**config.mk**
```make
export PLATFORM = asap7
export DESIGN_NAME = mem_access_unit_flat
export DESIGN_NICKNAME = d
export VERILOG_FILES = /design/src/rtl/mem_access_unit_if.sv /design/src/rtl/mem_access_unit.sv /design/src/flat_wrapper.sv
export SDC_FILE = /design/constraint.sdc
export NUM_CORES = 1
export LEC_CHECK = 0
export ABC_AREA = 1
export BUFFER_PORTS_ARGS = -buffer_cell BUFx3_ASAP7_75t_R
export CAP_MARGIN = 30
export CORE_UTILIZATION = 50
export CORNER = BC
export CTS_BUF_LIST = BUFx16f_ASAP7_75t_R
export DETAILED_ROUTE_END_ITERATION = 10
export HOLD_SLACK_MARGIN = 15.0
export PLACE_DENSITY = 0.75
export SETUP_SLACK_MARGIN = 15.0
export SYNTH_ARGS = -nofsm -noshare
export SYNTH_HDL_FRONTEND = slang
export SYNTH_SLANG_ARGS = --single-unit
```
**constraint.sdc**
```tcl
# times in ps, capacitances in fF
create_clock -name clk -period 190 [get_ports clk]
set_input_delay 28.5 -clock clk [delete_from_list [all_inputs] [get_ports clk]]
set_output_delay 28.5 -clock clk [all_outputs]
set_load 5 [all_outputs]
```
**src/rtl/mem_access_unit_if.sv**
```systemverilog
// Request/response port bundle between the CPU datapath (master) and
// mem_access_unit (slave).
interface mem_access_unit_if;
  logic        req_valid;
  logic        req_ready;
  logic        req_write;
  logic [1:0]  req_size;
  logic        req_signed;
  logic [31:0] req_addr;
  logic [31:0] req_wdata;
  logic        resp_valid;
  logic [31:0] resp_rdata;
  logic        resp_err;

  modport master (
    output req_valid, req_write, req_size, req_signed, req_addr, req_wdata,
    input  req_ready, resp_valid, resp_rdata, resp_err
  );

  modport slave (
    input  req_valid, req_write, req_size, req_signed, req_addr, req_wdata,
    output req_ready, resp_valid, resp_rdata, resp_err
  );
endinterface

```
**src/rtl/mem_access_unit.sv**
```systemverilog
// mem_access_unit: byte/halfword/word load-store initiator in front of a
// word-organised memory with whole-word write enable. Sub-word stores are
// done as read-modify-write. Loads return sign/zero-extended data.
// Optional feature macro: MEM_ACCESS_ALIGN_CHECK_EN -- when defined,
// misaligned halfword/word requests complete immediately with resp_err=1
// and touch no memory; when undefined, misaligned low address bits are
// ignored and resp_err stays 0.
module mem_access_unit #(
  parameter int LAT = 1
) (
  input  logic             clk,
  input  logic             rst_n,
  mem_access_unit_if.slave bus,
  output logic [31:0]      mem_addr,
  output logic [31:0]      mem_wdata,
  output logic             mem_write,
  input  logic [31:0]      mem_rdata
);
  typedef enum logic [1:0] {IDLE, RD_WAIT, WRITE, RESP} state_t;

  // Wait counter reload value: the read phase lasts LAT cycles.
  localparam logic [3:0] CNT_INIT = 4'(LAT - 1);

  state_t      state;
  logic [3:0]  cnt;
  logic        write_q;
  logic        signed_q;
  logic [1:0]  size_q;
  logic [1:0]  lane_q;
  logic [15:0] wdata_q;
  logic        misaligned;
  logic [7:0]  ld_byte;
  logic [15:0] ld_half;
  logic [31:0] ld_ext;
  logic [31:0] merged;

  assign bus.req_ready = (state == IDLE);

`ifdef MEM_ACCESS_ALIGN_CHECK_EN
  assign misaligned = ((bus.req_size == 2'b01) && bus.req_addr[0]) ||
                      (bus.req_size[1] && (bus.req_addr[1:0] != 2'b00));
`else
  assign misaligned = 1'b0;
`endif

  // Pick the addressed lane out of the read word and extend it to 32 bits.
  always_comb begin
    ld_byte = mem_rdata[{lane_q, 3'b000} +: 8];
    ld_half = lane_q[1] ? mem_rdata[31:16] : mem_rdata[15:0];
    case (size_q)
      2'b00:   ld_ext = signed_q ? {{24{ld_byte[7]}}, ld_byte} : {24'h0, ld_byte};
      2'b01:   ld_ext = signed_q ? {{16{ld_half[15]}}, ld_half} : {16'h0, ld_half};
      default: ld_ext = mem_rdata;
    endcase
  end

  // Read-modify-write merge: each byte lane either keeps the read data or
  // takes the matching byte of the right-aligned store data.
  genvar gi;
  generate
    for (gi = 0; gi < 4; gi++) begin : g_lane
      logic hit;
      assign hit = (size_q == 2'b00) ? (lane_q == 2'(gi)) : (lane_q[1] == 1'(gi / 2));
      assign merged[8*gi +: 8] = !hit ? mem_rdata[8*gi +: 8] :
                                 ((size_q == 2'b01) && ((gi % 2) == 1)) ? wdata_q[15:8] :
                                 wdata_q[7:0];
    end
  endgenerate

  // Transaction FSM with registered memory and response outputs.
  always_ff @(posedge clk or negedge rst_n) begin
    if (!rst_n) begin
      state          <= IDLE;
      cnt            <= 4'd0;
      write_q        <= 1'b0;
      signed_q       <= 1'b0;
      size_q         <= 2'b00;
      lane_q         <= 2'b00;
      wdata_q        <= 16'h0;
      mem_addr       <= 32'h0;
      mem_wdata      <= 32'h0;
      mem_write      <= 1'b0;
      bus.resp_valid <= 1'b0;
      bus.resp_err   <= 1'b0;
      bus.resp_rdata <= 32'h0;
    end else begin
      mem_write      <= 1'b0;
      bus.resp_valid <= 1'b0;
      bus.resp_err   <= 1'b0;
      case (state)
        IDLE: begin
          if (bus.req_valid) begin
            write_q        <= bus.req_write;
            signed_q       <= bus.req_signed;
            size_q         <= bus.req_size;
            lane_q         <= bus.req_addr[1:0];
            wdata_q        <= bus.req_wdata[15:0];
            mem_addr       <= {2'b00, bus.req_addr[31:2]};
            bus.resp_rdata <= 32'h0;
            if (misaligned) begin
              // Rejected without any memory access.
              bus.resp_valid <= 1'b1;
              bus.resp_err   <= 1'b1;
              state          <= RESP;
            end else if (bus.req_write && bus.req_size[1]) begin
              // Whole-word store needs no read.
              mem_wdata <= bus.req_wdata;
              mem_write <= 1'b1;
              state     <= WRITE;
            end else begin
              cnt   <= CNT_INIT;
              state <= RD_WAIT;
            end
          end
        end
        RD_WAIT: begin
          if (cnt == 4'd0) begin
            if (write_q) begin
              mem_wdata <= merged;
              mem_write <= 1'b1;
              state     <= WRITE;
            end else begin
              bus.resp_rdata <= ld_ext;
              bus.resp_valid <= 1'b1;
              state          <= RESP;
            end
          end else begin
            cnt <= cnt - 4'd1;
          end
        end
        WRITE: begin
          bus.resp_rdata <= 32'h0;
          bus.resp_valid <= 1'b1;
          state          <= RESP;
        end
        default: begin
          state <= IDLE;
        end
      endcase
    end
  end
endmodule
```
**src/flat_wrapper.sv**
```systemverilog
// flat-port wrapper written by rule: the top's interface ports become plain ports
module mem_access_unit_flat 
#(
  parameter int LAT = 1
)
  (clk, rst_n, mem_addr, mem_wdata, mem_write, mem_rdata, bus_req_valid, bus_req_write, bus_req_size, bus_req_signed, bus_req_addr, bus_req_wdata, bus_req_ready, bus_resp_valid, bus_resp_rdata, bus_resp_err);
  mem_access_unit_if bus_i ();
  input  logic clk;
  input  logic rst_n;
  output logic [31:0] mem_addr;
  output logic [31:0] mem_wdata;
  output logic mem_write;
  input  logic [31:0] mem_rdata;
  input wire logic [$bits(bus_i.req_valid)-1:0] bus_req_valid;
  input wire logic [$bits(bus_i.req_write)-1:0] bus_req_write;
  input wire logic [$bits(bus_i.req_size)-1:0] bus_req_size;
  input wire logic [$bits(bus_i.req_signed)-1:0] bus_req_signed;
  input wire logic [$bits(bus_i.req_addr)-1:0] bus_req_addr;
  input wire logic [$bits(bus_i.req_wdata)-1:0] bus_req_wdata;
  output wire logic [$bits(bus_i.req_ready)-1:0] bus_req_ready;
  output wire logic [$bits(bus_i.resp_valid)-1:0] bus_resp_valid;
  output wire logic [$bits(bus_i.resp_rdata)-1:0] bus_resp_rdata;
  output wire logic [$bits(bus_i.resp_err)-1:0] bus_resp_err;
  assign bus_i.req_valid = bus_req_valid;
  assign bus_i.req_write = bus_req_write;
  assign bus_i.req_size = bus_req_size;
  assign bus_i.req_signed = bus_req_signed;
  assign bus_i.req_addr = bus_req_addr;
  assign bus_i.req_wdata = bus_req_wdata;
  assign bus_req_ready = bus_i.req_ready;
  assign bus_resp_valid = bus_i.resp_valid;
  assign bus_resp_rdata = bus_i.resp_rdata;
  assign bus_resp_err = bus_i.resp_err;
  mem_access_unit #(.LAT(LAT)) u_core (.clk(clk), .rst_n(rst_n), .bus(bus_i), .mem_addr(mem_addr), .mem_wdata(mem_wdata), .mem_write(mem_write), .mem_rdata(mem_rdata));
endmodule
```
### Word-level counts from Yosys, hierarchy flattened

Cells that the tools add are included.

* output and inout bits: 100
* input bits: 103
* flip-flop bits (word level): 124
* logic and storage cells: 79

* equality and inequality tests: 13
* reduce and logical (&&, ||, !) cells: 12
* add/sub/neg operators: 1
* bitwise operators: 1
* mux-type cells: 39
* shift-type cells: 1

Operators with widths (count)
* 32-bit 2-to-1 mux: 9
* 32-bit case mux with 2 select lines: 2
* 32-bit case mux with 3 select lines: 1
* 8-bit 2-to-1 mux: 5
* 32-bit by 6-bit indexed part select with 8-bit output: 1
* 16-bit 2-to-1 mux: 1
* 4-bit 2-to-1 mux: 3
* 1-bit 2-to-1 mux: 11
* 2-bit inequality test, second input constant: 4
* 4-bit case mux with 2 select lines: 1
* 4-bit AND reduction: 2
* 2-bit by 1-bit == test with 1-bit output, second input constant: 3
* 2-bit == test, second input constant: 3
* 2-bit logical NOT: 3
* 2-bit 2-to-1 mux: 3
* 2-bit by 1-bit inequality test with 1-bit output, second input constant: 3
* 2-bit case mux with 3 select lines: 1
* 5-bit AND reduction: 1
* 4-bit logical NOT: 1
* 1-bit case mux with 2 select lines: 2
* 2-bit AND reduction: 2
* 4-bit by 1-bit subtractor with 4-bit output, second input constant: 1
* 3-bit nonzero test: 1
* 2-bit nonzero test: 1
* 2 further kinds: 2

### Logic depth before layout (Yosys ltp)

Gate-level depths: netlist of run 1.

* depth in word-level cells: 6
* gate-level depth with buffers: 9
* gate-level depth less buffers: 7

### Least setup slack after synthesis of run 1

OpenSTA, ideal clock, no wires.

* path kind: register to register
* start point: register u_core.size_q[0]
* end point: register, netlist name u_core.bus.resp_rdata[27]
* setup time: 15.1 ps
* buffers on the path: 2
* stages on the path, launching flop included: 9
* clock period less this slack: 192.1 ps
* data arrival time: 177.0 ps
* setup slack: -2.1 ps
* required time: 174.9 ps
* cell sequence: DFFASRHQNx1 -> INVx1 -> NAND2x2 -> INVx1 -> AND3x1 -> BUFx3 -> BUFx6f -> NOR3x1 -> OAI21x1

* cells in the longest elaborated chain, start to end: 5
* elaborated cells on any way between the ends: 6
* those cells by class: 1 x eq/ne; 4 x mux; 1 x reduce/logical

Ends and longest elaborated chain
* start, declared: RTL line mem_access_unit.sv:28 `logic [1:0] size_q;`
* start signal, assigned: RTL line mem_access_unit.sv:95 `size_q <= bus.req_size;`
* 2-bit by 1-bit == test with 1-bit output / 2-bit logical NOT (equally long branches)
* 32-bit case mux with 2 select lines *: RTL line mem_access_unit.sv:50 `case (size_q)`
* 32-bit 2-to-1 mux *: RTL line mem_access_unit.sv:118 `if (write_q) begin`
* 32-bit 2-to-1 mux *: RTL line mem_access_unit.sv:117 `if (cnt == 4'd0) begin`
* 32-bit case mux with 3 select lines *: RTL line mem_access_unit.sv:90 `case (state)`

Every way passes the cells marked *; elsewhere a longest branch is shown, timed or not. The select of a mux whose other input is x is not followed.
A chain may end at the register's enable or synchronous reset.

### Worst setup path in the final report of run 1

* start point: register u_core.state[1]
* end point: register u_core.mem_addr[26]

* cells in the longest elaborated chain, start to end: 2

Ends and longest elaborated chain
* start, declared: RTL line mem_access_unit.sv:24 `state_t state;`
* start signal, assigned: RTL line mem_access_unit.sv:73 `state <= IDLE;`
* start signal, assigned: RTL line mem_access_unit.sv:104 `state <= RESP;`
* start signal, assigned: RTL line mem_access_unit.sv:109 `state <= WRITE;`
* 2-bit logical NOT: RTL line mem_access_unit.sv:90
* 2-bit AND reduction (no source line)
* end signal, assigned: RTL line mem_access_unit.sv:98 `mem_addr <= {2'b00, bus.req_addr[31:2]};`
* end, declared: RTL line mem_access_unit.sv:14 `output logic [31:0] mem_addr,`

No other way between the ends.

==> summary.md, run 1 <==
| Metric | Value |
|---|---|
| Outcome | finished, violations left |
| Failing checks | negative setup slack |
| Crit path cell chain | BUFx3, AND2x4, BUFx6f, NAND2x2, BUFx3, BUFx6f, AO21x1 |
| First-pass detailed-route iteration total | 4 |
| Worst IR Drop VDD | 21.3 mV |
| Worst-skew pair later-pin latency | approximately 48 ps |
| RSZ-0062 raised after global routing | yes |
| Post-route ant nets | 0 |
| GRT overflow | 0 |
| Final Skew | 5.63 ps |
| Post-Syn Area per Cell | 0.134 µm² |
| Ys async rst share | 100% |
| GRT Util Overall | around 14% |
| CP bufs+invs | 4 |
| RR Startpoint | u_core.state[1] |
| CP Max Fanout | 9 |
| CTS buffer count | 17 |
| # diodes | 0 |
| Relative slew slack | 68.1% |
| I/O pins | between 200 and 250 |
| Die width | around 17 µm |
| Clock sinks | 124 |
| Starting Density | 50.9% |
| Post-synth top area share | 41.3% |
| Synth Register Bits | ~120 |
| Hold Vio Cnt, Final | 0 |
| Vias in the first global route | a little over 9000 |
| Final WL | 3350 µm |
| Power Density | 53500 nW/µm² |
| Fin area | around 170 µm² |
| Slowest cell on the critical path | DFFASRHQNx1 |
| Final setup violating endpoints | 1 |
| Synth cell types | 32 |
| Routed M3 length | 1650 µm |
| Post-synthesis simple-gate area fraction | 18.7% |
| R2R setup slack | -0.2 ps |
| H-Tree Depth | 4 |
| Gpl congestion | 0.585 |
| Die Y | around 17 µm |
| Buffers on Ports | 199 |
| Largest family of logic cells by synthesized area | compound AO/OA/AOI/OAI gates |
| Share of layout cells above drive strength 1 | between 40% and 50% |
| Vias post-DR | 10100 |
| Syn Inst Count | 851 |
| Clk slew on worst S/H paths | 10 ps |
| Util after Layout | 75.3% |
| Post-synthesis compound-gate area fraction | 28.7% |
| Critical Path AT | 221 ps |
| Place WS | around 6.1 ps |
| Setup crit start kind | flip-flop |
| Slowest stage delay, CP | 45 ps |
| Post-synthesis adder-cell area fraction | 0% |
| CTS tree | done |
| Critical Path Source | u_core.state[1] |
| Post-synthesis xor/xnor area fraction | 0.282% |
| # DRC | 0 |
| HP Class | input port to flip-flop |
| Tightest Pin Transition | 102 ps |
| Critical Path Stages | 7 |
| Mapped Area | 114 µm² |
| Post-placement cell area | 141 µm² |
| CTS max path bufs | 2 |
| Post-detail-place hpwl | roughly 2200 µm |
| MaxCap Viol Count | 0 |
| R2R depth | 7 |
| Worst hold slack | 17.0 ps |
| Area leader, netlist | DFFASRHQNx1 |
| Warnings, synthesis | 1 |
| Final worst slack | -0.209 ps |
| CP Capture Type | flip-flop |
| Core Rows | 55 |
| M2 wire length | 1070 µm |
| Vias per inst | 6.75 |
| Per-cell routed wire length | 2.23 µm |
| Area Growth Syn to Fin | 48.0% |
| CP Data Required Time | 221 ps |
| Final #Nets | 1482 |
| CTS root buffer | BUFx16f |
| Final worst-path cycle share | 100% |
| Core area | 224 µm² |
| Total Power | between 0.009 and 0.01 W |
| DIE AREA | 292 µm² |
| Fmax | 5.26 GHz |
| Worst Setup EP | u_core.mem_addr[26] |
| LEAKAGE | 95.8 nW |
| Global-route wire length before repair | 4980 µm |
| Worst R2R End | u_core.mem_addr[26] |
| Synth area leaders | DFFASRHQNx1, OAI21x1, NAND2x1 |
| Initial DRC count | 127 |
| Cell family with most CP delay | buffers and inverters |
| Top FF cell, synth | DFFASRHQNx1 |
| M4 WL post-DR | between 500 and 600 µm |
| Sequential share of the synthesized area | ~41% |
| Largest net degree at the start of global routing | 35 |
| CP Class | flip-flop to flip-flop |
| Min Tclk post-route | around 190 ps |
| Fin. max-slew vios | 0 |
## metrics by stage
| step | setup TNS (ps) | cells |
|---|---|---|
| after global routing | -146 | 1502 |
| after floorplan | 0 | 976 |
| final | -0.209 | 1502 |
| after detailed placement | 0 | 1280 |
| after CTS | -2.22 | 1479 |
| after global placement | 0 | 1280 |
## sequential cells by signal (all words and copies together), names as in the netlist
register	count
u_core.bus.resp_rdata	32
u_core.mem_addr	30
u_core.wdata_q	16
u_core.lane_q	2
u_core.mem_wdata	32
u_core.size_q	2
u_core.signed_q	1
u_core.mem_write	1
u_core.write_q	1
u_core.state	2
u_core.bus.resp_valid	1
u_core.cnt	4
## cell usage after synthesis (34+ instances only)
library cell  instances
OAI21x1             144
INVx1               141
DFFASRHQNx1         124
NAND2x1              78
AO21x1               51
OA21x2               42
NOR2x1               41
AOI21x1              40
AND2x2               37
AND3x1               37
BUFx2                34
## power by group
part | switching (W) | internal, W | leakage [nW]
registers | 0.000205 | 0.00155 | 13.7
clock network | 0.000555 | 0.000867 | 6.60
logic | 0.00337 | 0.00247 | 75.4
total | 0.00413 | 0.00489 | 95.8
## routing by layer
metal | share of wire, % | track usage (%)
M7 | 0 | 0
M6 | 0 | 0
M5 | 3.2 | 2.95
M3 | 49 | 27.7
M4 | 16 | 6.10
M2 | 32 | 30.6
## worst min-delay path by stage
stage	from	endpoint	slack, ps	cells after the start
after floorplan	rst_n	u_core.bus.resp_rdata[0]	12	0
after CTS	mem_rdata[26]	u_core.mem_wdata[26]	15	4
after global routing	mem_rdata[26]	u_core.mem_wdata[26]	15	4
final	mem_rdata[23]	u_core.bus.resp_rdata[23]	17	4
after detailed placement	rst_n	u_core.mem_write	40	1
after global placement	rst_n	u_core.mem_write	40	1
## tightest hold or removal path: stages
cell and delay [ps]:
BUFx3 13, AND2x2 17, NOR3x2 9, OAI21x1 6
## what timing repair did
item / CTS / global route
pin swaps: 18 / 60
setup buffers: 14 / 13
gates cloned: 9 / 9
endpoints found under the setup margin: 71 / 82
hold buffers: 144 / 1
resized for setup: 52 / 43
endpoints found under the hold margin: 129 / 2
## cells in the final DEF (no fill, tap or decap), types with 2 or more instances in the layout
cell / n
AND2x2: 33
AND2x4: 4
AND3x1: 36
AO21x1: 51
AO22x1: 8
AOI21x1: 40
BUFx12f: 11
BUFx16f: 19
BUFx2: 145
BUFx3: 240
BUFx4f: 4
BUFx6f: 40
CKINVDCx5p33: 2
DFFASRHQNx1: 124
INVx1: 138
INVx2: 6
INVx3: 4
INVx4: 3
INVx5: 7
NAND2x1: 68
NAND2x2: 16
NOR2x1: 36
NOR2x2: 8
NOR3x1: 6
NOR3x2: 10
OA21x2: 42
OAI21x1: 144
OAI22x1: 8
TIEHIx1: 124
TIELOx1: 3
XOR2x2: 2
## logic make-up after synthesis
group | Yosys count
flip-flops | 124
AND/OR/NAND/NOR | 222
other | 2
AO/OA/AOI/OAI | 295
XOR/XNOR | 2
buffers and inverters | 206
## area by class of cell
| class | count | area, µm² |
|---|---|---|
| multi-input combinational | 519 | 57.0 |
| fill | 988 | 55.2 |
| sequential | 124 | 47.0 |
| timing repair buffer | 444 | 41.9 |
| inverter | 146 | 6.65 |
| tie | 127 | 5.55 |
| clock buffer | 17 | 5.45 |
| tap | 110 | 3.21 |
| clock inverter | 15 | 1.79 |
Power figures use the tool's default switching activity.
==> inputs of run 2 (changes only) <==
PLACE_DENSITY = default   (was 0.75)
PLACE_DENSITY_LB_ADDON = 0.3   (was default)
==> summary.md, run 2 (synthesis results as in run 1) <==
| Metric | Value |
|---|---|
| Area Growth Syn to Fin | 50.0% (was 48.0%) |
| Final setup violating endpoints | 6 (was 1) |
| Dpl cells | 1284 (was 1280) |
| Worst-skew pair later-pin latency | 49 ps (was 48 ps) |
| Power Density | 52900 nW/µm² (was 53500 nW/µm²) |
| Failing checks | negative setup slack (unchanged) |
| CTS tree | done (unchanged) |
| Clock sinks | 124 (unchanged) |
| CTS max path bufs | 2 (unchanged) |
| Crit path cell chain | BUFx3, NAND2x2, NOR2x2, NAND2x1, AOI21x1, BUFx3, BUFx12f, NOR3x1, OAI21x1 (was BUFx3, AND2x4, BUFx6f, NAND2x2, BUFx3, BUFx6f, AO21x1) |
| Die Y | 17.1 µm (unchanged) |
| Post-placement cell area | 141 µm² (about the same) |
| Fin area | 171 µm² (was 169 µm²) |
| Final worst slack | -1.04 ps (was -0.209 ps) |
| CP Data Required Time | 221 ps (about the same) |
| Cell mode on critical path | BUFx3 |
| # DRC | 0 (unchanged) |
| First-pass detailed-route iteration total | 4 (unchanged) |
| HP Class | input port to flip-flop (unchanged) |
| R2R setup slack | -1 ps (was -0.2 ps) |
| Vias in the first global route | 9128 (was 9244) |
| Sw Share | 46.3% (was 45.8%) |
| Most common cell after layout, fill and taps aside | BUFx3 (unchanged) |
| Buffers on Ports | 199 (unchanged) |
| Setup crit start kind | flip-flop (unchanged) |
| Vias post-DR | 10400 (was 10100) |
| GRT overflow | 0 (unchanged) |
| Tightest Pin Transition | 102 ps (about the same) |
| Slowest cell on the critical path | DFFASRHQNx1 (unchanged) |
| Per-cell routed wire length | 2.25 µm (was 2.23 µm) |
| Clock power frac | 16.1% (was 15.8%) |
| Outcome | finished, violations left (unchanged) |
| LEAKAGE | 98.1 nW (was 95.8 nW) |
| # diodes | 0 (unchanged) |
| CTS buffer count | 17 (unchanged) |
| Int Power | 0.00486 W (was 0.00489 W) |
| Biggest regs | u_core.bus.resp_rdata (32), u_core.mem_wdata (32), u_core.mem_addr (30) (unchanged) |
| Final #Nets | 1501 (was 1482) |
| Fmax | 5.23 GHz (was 5.26 GHz) |
| Util after Layout | 76.4% (was 75.3%) |
| Core Rows | 55 (unchanged) |
| Post-detail-place hpwl | 2210 µm (was 2240 µm) |
| Hold Vio Cnt, Final | 0 (unchanged) |
| I/O pins | 203 (unchanged) |
| CTS root buffer | BUFx16f (unchanged) |
| Gpl congestion | 0.572 (was 0.585) |
| Die width | 17.1 µm (unchanged) |
| Share of layout cells above drive strength 1 | 45.1% (was 43.3%) |
| Min Tclk post-route | 191 ps (was 190 ps) |
| Clk slew on worst S/H paths | 10 ps (about the same) |
| DIE AREA | 292 µm² (unchanged) |
| Worst Setup EP | u_core.bus.resp_rdata[21] (was u_core.mem_addr[26]) |
| GRT Util Overall | 13.4% (was 13.7%) |
| Relative slew slack | 68.2% (was 68.1%) |
| Most frequent cells in the layout | BUFx3, BUFx2, OAI21x1 (unchanged) |
| Worst IR Drop VDD | 18.9 mV (was 21.3 mV) |
| CP Class | flip-flop to flip-flop (unchanged) |
| Final Skew | 7.38 ps (was 5.63 ps) |
| Largest net degree at the start of global routing | 42 (was 35) |
| Final Non-Filler Cells | 1521 (was 1502) |
| MaxCap Viol Count | 0 (unchanged) |
| Total net switching power | 0.00419 W (was 0.00413 W) |
| Global-route wire length before repair | 4900 µm (was 4980 µm) |
| Starting Density | 50.9% (unchanged) |
| Initial DRC count | 160 (was 127) |
| Vias per inst | 6.83 (was 6.75) |
| Combinational share of power | 64.5% (was 64.8%) |
| Final WL | 3430 µm (was 3350 µm) |
| Critical Path Source | u_core.size_q[0] (was u_core.state[1]) |
| Final worst-path cycle share | 101% (was 100%) |
| Total Power | 0.00905 W (was 0.00902 W) |
| RSZ-0062 raised after global routing | yes (unchanged) |
| CP Max Fanout | 6 (was 9) |
| Critical Path AT | 222 ps (was 221 ps) |
| Fin. max-slew vios | 0 (unchanged) |
| Post-route ant nets | 0 (unchanged) |
| CP Capture Type | flip-flop (unchanged) |
| H-Tree Depth | 4 (unchanged) |
| Flop pwr share | 19.4% (was 19.5%) |
| R2R depth | 9 (was 7) |
| Core area | 224 µm² (unchanged) |
| RR Startpoint | u_core.size_q[0] (was u_core.state[1]) |
| Worst R2R End | u_core.bus.resp_rdata[21] (was u_core.mem_addr[26]) |
| Slowest stage delay, CP | 47 ps (was 45 ps) |
## run 2: changes by cell type in the layout (fill, tap and decap cells not counted), moves of 3 or more
cell,delta
AO21x2,+5
BUFx2,+7
CKINVDCx6p67,+3
BUFx3,+10
NOR2x1,-6
AO21x1,-5
NOR2x2,+6
## run 2: per-stage QoR
| step | hold WS [ps] | TNS, ps | worst slack (ps) |
|---|---|---|---|
| floorplan | 11.6 | 0 | 6.22 |
| global placement | 42.0 | 0 | 3.41 |
| detailed placement | 42.2 | 0 | 1.45 |
| CTS | 15.1 | 0 | 5.81 |
| global route | 15.1 | -128 | -7.87 |
| finish | 15.6 | -3.18 | -1.04 |
## run 2: worst min-delay path by stage
stage / from / endpoint / cells after the start / slack, ps
finish: bus_req_wdata[26] / u_core.mem_wdata[26] / 5 / 16
global route: bus_req_wdata[26] / u_core.mem_wdata[26] / 5 / 15
detailed placement: rst_n / u_core.mem_wdata[9] / 1 / 42
global placement: rst_n / u_core.mem_write / 1 / 42
CTS: bus_req_wdata[18] / u_core.mem_wdata[18] / 5 / 15
floorplan: rst_n / u_core.bus.resp_rdata[0] / 0 / 12
## run 2: routing by layer
layer	global-route usage (%)	vias to the layer above	wire (µm)
M1	-	3687	-
M2	30.6	5603	1050
M3	27.2	971	1710
M4	4.86	135	545
M5	2.93	0	117
M6	0	0	0
M7	0	-	0
## run 2: layout make-up
type                       count  area [µm²]
sequential                   124        47.0
timing repair buffer         461        42.8
clock buffer                  17        5.45
tap                          110        3.21
tie                          127        5.55
inverter                     146        6.69
multi-input combinational    520        57.7
clock inverter                15        2.41
fill                         930        52.8
timing repair inverter         1       0.102
## run 2: power groups by stage
stage,combinational (W),sequential [W],clock (W)
floorplan,0.00400,0.00175,0
global placement,0.00501,0.00177,0
detailed placement,0.00504,0.00178,0
CTS,0.00536,0.00175,0.00145
global route,0.00601,0.00178,0.00149
finish,0.00584,0.00176,0.00145
## run 2: critical path: cells and delay by family (launching register included)
family	cells	cell delay, ps
flip-flops	1	47
AO/OA/AOI/OAI	2	27
buffers and inverters	3	54
AND/OR/NAND/NOR	4	46
## run 2: repair_timing
item                       4_1_cts  5_1_grt
pin swaps                       15       57
resized for setup               27       86
setup buffers                   15       18
setup endpoints to repair       67      123
hold buffers                   147        5
cloned                           8       12
hold endpoints to repair       136        6
==> inputs of run 3 (changes only) <==
PLACE_DENSITY = 0.88   (was default)
PLACE_DENSITY_LB_ADDON = default   (was 0.3)
TNS_END_PERCENT = 1   (was default)
==> summary.md, run 3 (synthesis results as in run 1) <==
| Metric | Value |
|---|---|
| Tightest Pin Transition | 101 ps (was 102 ps) |
| Most common cell after layout, fill and taps aside | BUFx3 (unchanged) |
| Share of layout cells above drive strength 1 | 40.6% (was 45.1%) |
| Critical Path Source | u_core.state[1] (was u_core.size_q[0]) |
| Final WL | 3350 µm (was 3430 µm) |
| Per-cell routed wire length | 2.28 µm (was 2.25 µm) |
| RSZ-0062 raised after global routing | yes (unchanged) |
| H-Tree Depth | 4 (unchanged) |
| Vias post-DR | 10100 (was 10400) |
| Core area | 224 µm² (unchanged) |
| Die Y | 17.1 µm (unchanged) |
| RR Startpoint | u_core.state[1] (was u_core.size_q[0]) |
| # DRC | 0 (unchanged) |
| CP Max Fanout | 19 (was 6) |
| Fin area | 161 µm² (was 171 µm²) |
| HP Class | input port to flip-flop (unchanged) |
| Biggest regs | u_core.bus.resp_rdata (32), u_core.mem_wdata (32), u_core.mem_addr (30) (unchanged) |
| Worst IR Drop VDD | 20.7 mV (was 18.9 mV) |
| GRT overflow | 0 (unchanged) |
| Initial DRC count | 209 (was 160) |
| CTS buffer count | 17 (unchanged) |
| Clk slew on worst S/H paths | 11 ps (was 10 ps) |
| Global-route wire length before repair | 4960 µm (was 4900 µm) |
| Worst Hold Depth | 5 (unchanged) |
| Power Density | 53100 nW/µm² (was 52900 nW/µm²) |
| R2R depth | 8 (was 9) |
| Post-detail-place hpwl | 2230 µm (was 2210 µm) |
| CTS tree | done (unchanged) |
| Final Skew | 5.75 ps (was 7.38 ps) |
| I/O pins | 203 (unchanged) |
| Core Rows | 55 (unchanged) |
| Failing checks | negative setup slack (unchanged) |
| Worst R2R End | u_core.bus.resp_rdata[15] (was u_core.bus.resp_rdata[21]) |
| GRT Util Overall | 13.7% (was 13.4%) |
| Gpl congestion | 0.584 (was 0.572) |
| LEAKAGE | 87.8 nW (was 98.1 nW) |
| Setup crit start kind | flip-flop (unchanged) |
| CTS max path bufs | 2 (unchanged) |
| CP Data Required Time | 221 ps (about the same) |
| Final #Nets | 1445 (was 1501) |
| Fin. max-slew vios | 0 (unchanged) |
| Critical Path AT | 228 ps (was 222 ps) |
| Min-delay src | mem_rdata[26] (was bus_req_wdata[26]) |
| Fmax | 5.06 GHz (was 5.23 GHz) |
| Hold Vio Cnt, Final | 0 (unchanged) |
| Min Tclk post-route | 198 ps (was 191 ps) |
| Vias per inst | 6.90 (was 6.83) |
| Area Growth Syn to Fin | 41.4% (was 50.0%) |
| CTS root buffer | BUFx16f (unchanged) |
| Worst-skew pair later-pin latency | 48 ps (was 49 ps) |
| Final setup violating endpoints | 45 (was 6) |
| MaxCap Viol Count | 0 (unchanged) |
| Post-placement cell area | 141 µm² (about the same) |
| CP Class | flip-flop to flip-flop (unchanged) |
| DIE AREA | 292 µm² (unchanged) |
| R2R setup slack | -8 ps (was -1 ps) |
| Largest net degree at the start of global routing | 42 (unchanged) |
| Die width | 17.1 µm (unchanged) |
| Final worst slack | -7.73 ps (was -1.04 ps) |
| Starting Density | 50.9% (unchanged) |
| Clock sinks | 124 (unchanged) |
| # diodes | 0 (unchanged) |
| Vias in the first global route | 9444 (was 9128) |
| Buffers on Ports | 199 (unchanged) |
| Post-route ant nets | 0 (unchanged) |
| First-pass detailed-route iteration total | 4 (unchanged) |
| CP Capture Type | flip-flop (unchanged) |
| Most frequent cells in the layout | BUFx3, OAI21x1, INVx1 (was BUFx3, BUFx2, OAI21x1) |
| Relative slew slack | 68.5% (was 68.2%) |
| Outcome | finished, violations left (unchanged) |
| Util after Layout | 72.0% (was 76.4%) |
| WHS Endpoint | u_core.bus.resp_rdata[26] (was u_core.mem_wdata[26]) |
| Final worst-path cycle share | 104% (was 101%) |
==> run 3: changes by cell type in the layout (fill, tap and decap cells not counted), sizes merged <==
cell | previous run | this run
BUF | 478 | 424
CKINVDC | 4 | 1
INV | 158 | 160
NAND2 | 85 | 84
==> run 3: metal layers <==
layer / vias up / track usage [%] / routed length, µm
M3: 1054 / 28.5 / 1690
M6: 0 / 0 / 0
M1: 3583 / - / -
M2: 5332 / 28.6 / 935
M4: 140 / 6.30 / 593
M7: - / 0 / 0
M5: 0 / 3.49 / 122
==> run 3: area by class of cell <==
| class | instances | area, µm² |
|---|---|---|
| clock inverters | 15 | 1.20 |
| well taps | 110 | 3.21 |
| fillers | 918 | 62.7 |
| clock buffers | 17 | 5.45 |
| multi-input cells | 519 | 55.3 |
| flip-flops and latches | 124 | 47.0 |
| inverters | 146 | 6.85 |
| tie cells | 127 | 5.55 |
| repair buffers | 407 | 36.5 |
==> run 3: worst max-delay path, stage by stage, from the launching register on <==
cell and delay [ps]:
DFFASRHQNx1 43, BUFx3 17, INVx4 7, NOR2x2 17, NAND2x2 12, NAND2x2 25, BUFx12f 21, OAI21x1 12
NAND2x1 11
==> run 3: per-stage QoR <==
stage	TNS [ps]	setup slack (ps)	total power (W)	cells	hold WS, ps
2_1_floorplan	0	6.22	0.00574	976	11.6
3_3_place_gp	0	2.80	0.00666	1278	41.8
3_5_place_dp	-0.204	-0.204	0.00673	1278	42.5
4_1_cts	0	0.439	0.00828	1456	15.0
5_1_grt	-250	-6.13	0.00876	1465	15.3
6_report	-126	-7.73	0.00855	1465	14.9
==> run 3: where the power goes <==
| group | total, W | internal (W) | switching, W |
|---|---|---|---|
| clock network | 0.00139 | 0.000856 | 0.000529 |
| registers | 0.00177 | 0.00155 | 0.000216 |
| logic | 0.00540 | 0.00215 | 0.00325 |
==> run 3: worst max path at each step <==
stage,endpoint,slack (ps),cells past startpoint
3_5_place_dp,u_core.bus.resp_rdata[6],-0.2,6
5_1_grt,u_core.bus.resp_rdata[18],-6,9
3_3_place_gp,u_core.bus.resp_rdata[6],3,6
4_1_cts,u_core.bus.resp_rdata[23],0.4,9
6_report,u_core.bus.resp_rdata[15],-8,8
2_1_floorplan,u_core.bus.resp_rdata[27],6,9
==> run 3: what timing repair did <==
action                                 CTS  global route
hold buffers                           136             0
gates resized for setup                 15            39
endpoints found under the hold margin  131             0
pin swaps                                5            51
setup endpoints to repair               69           101
setup buffers                            9             5
gates cloned                             1             4
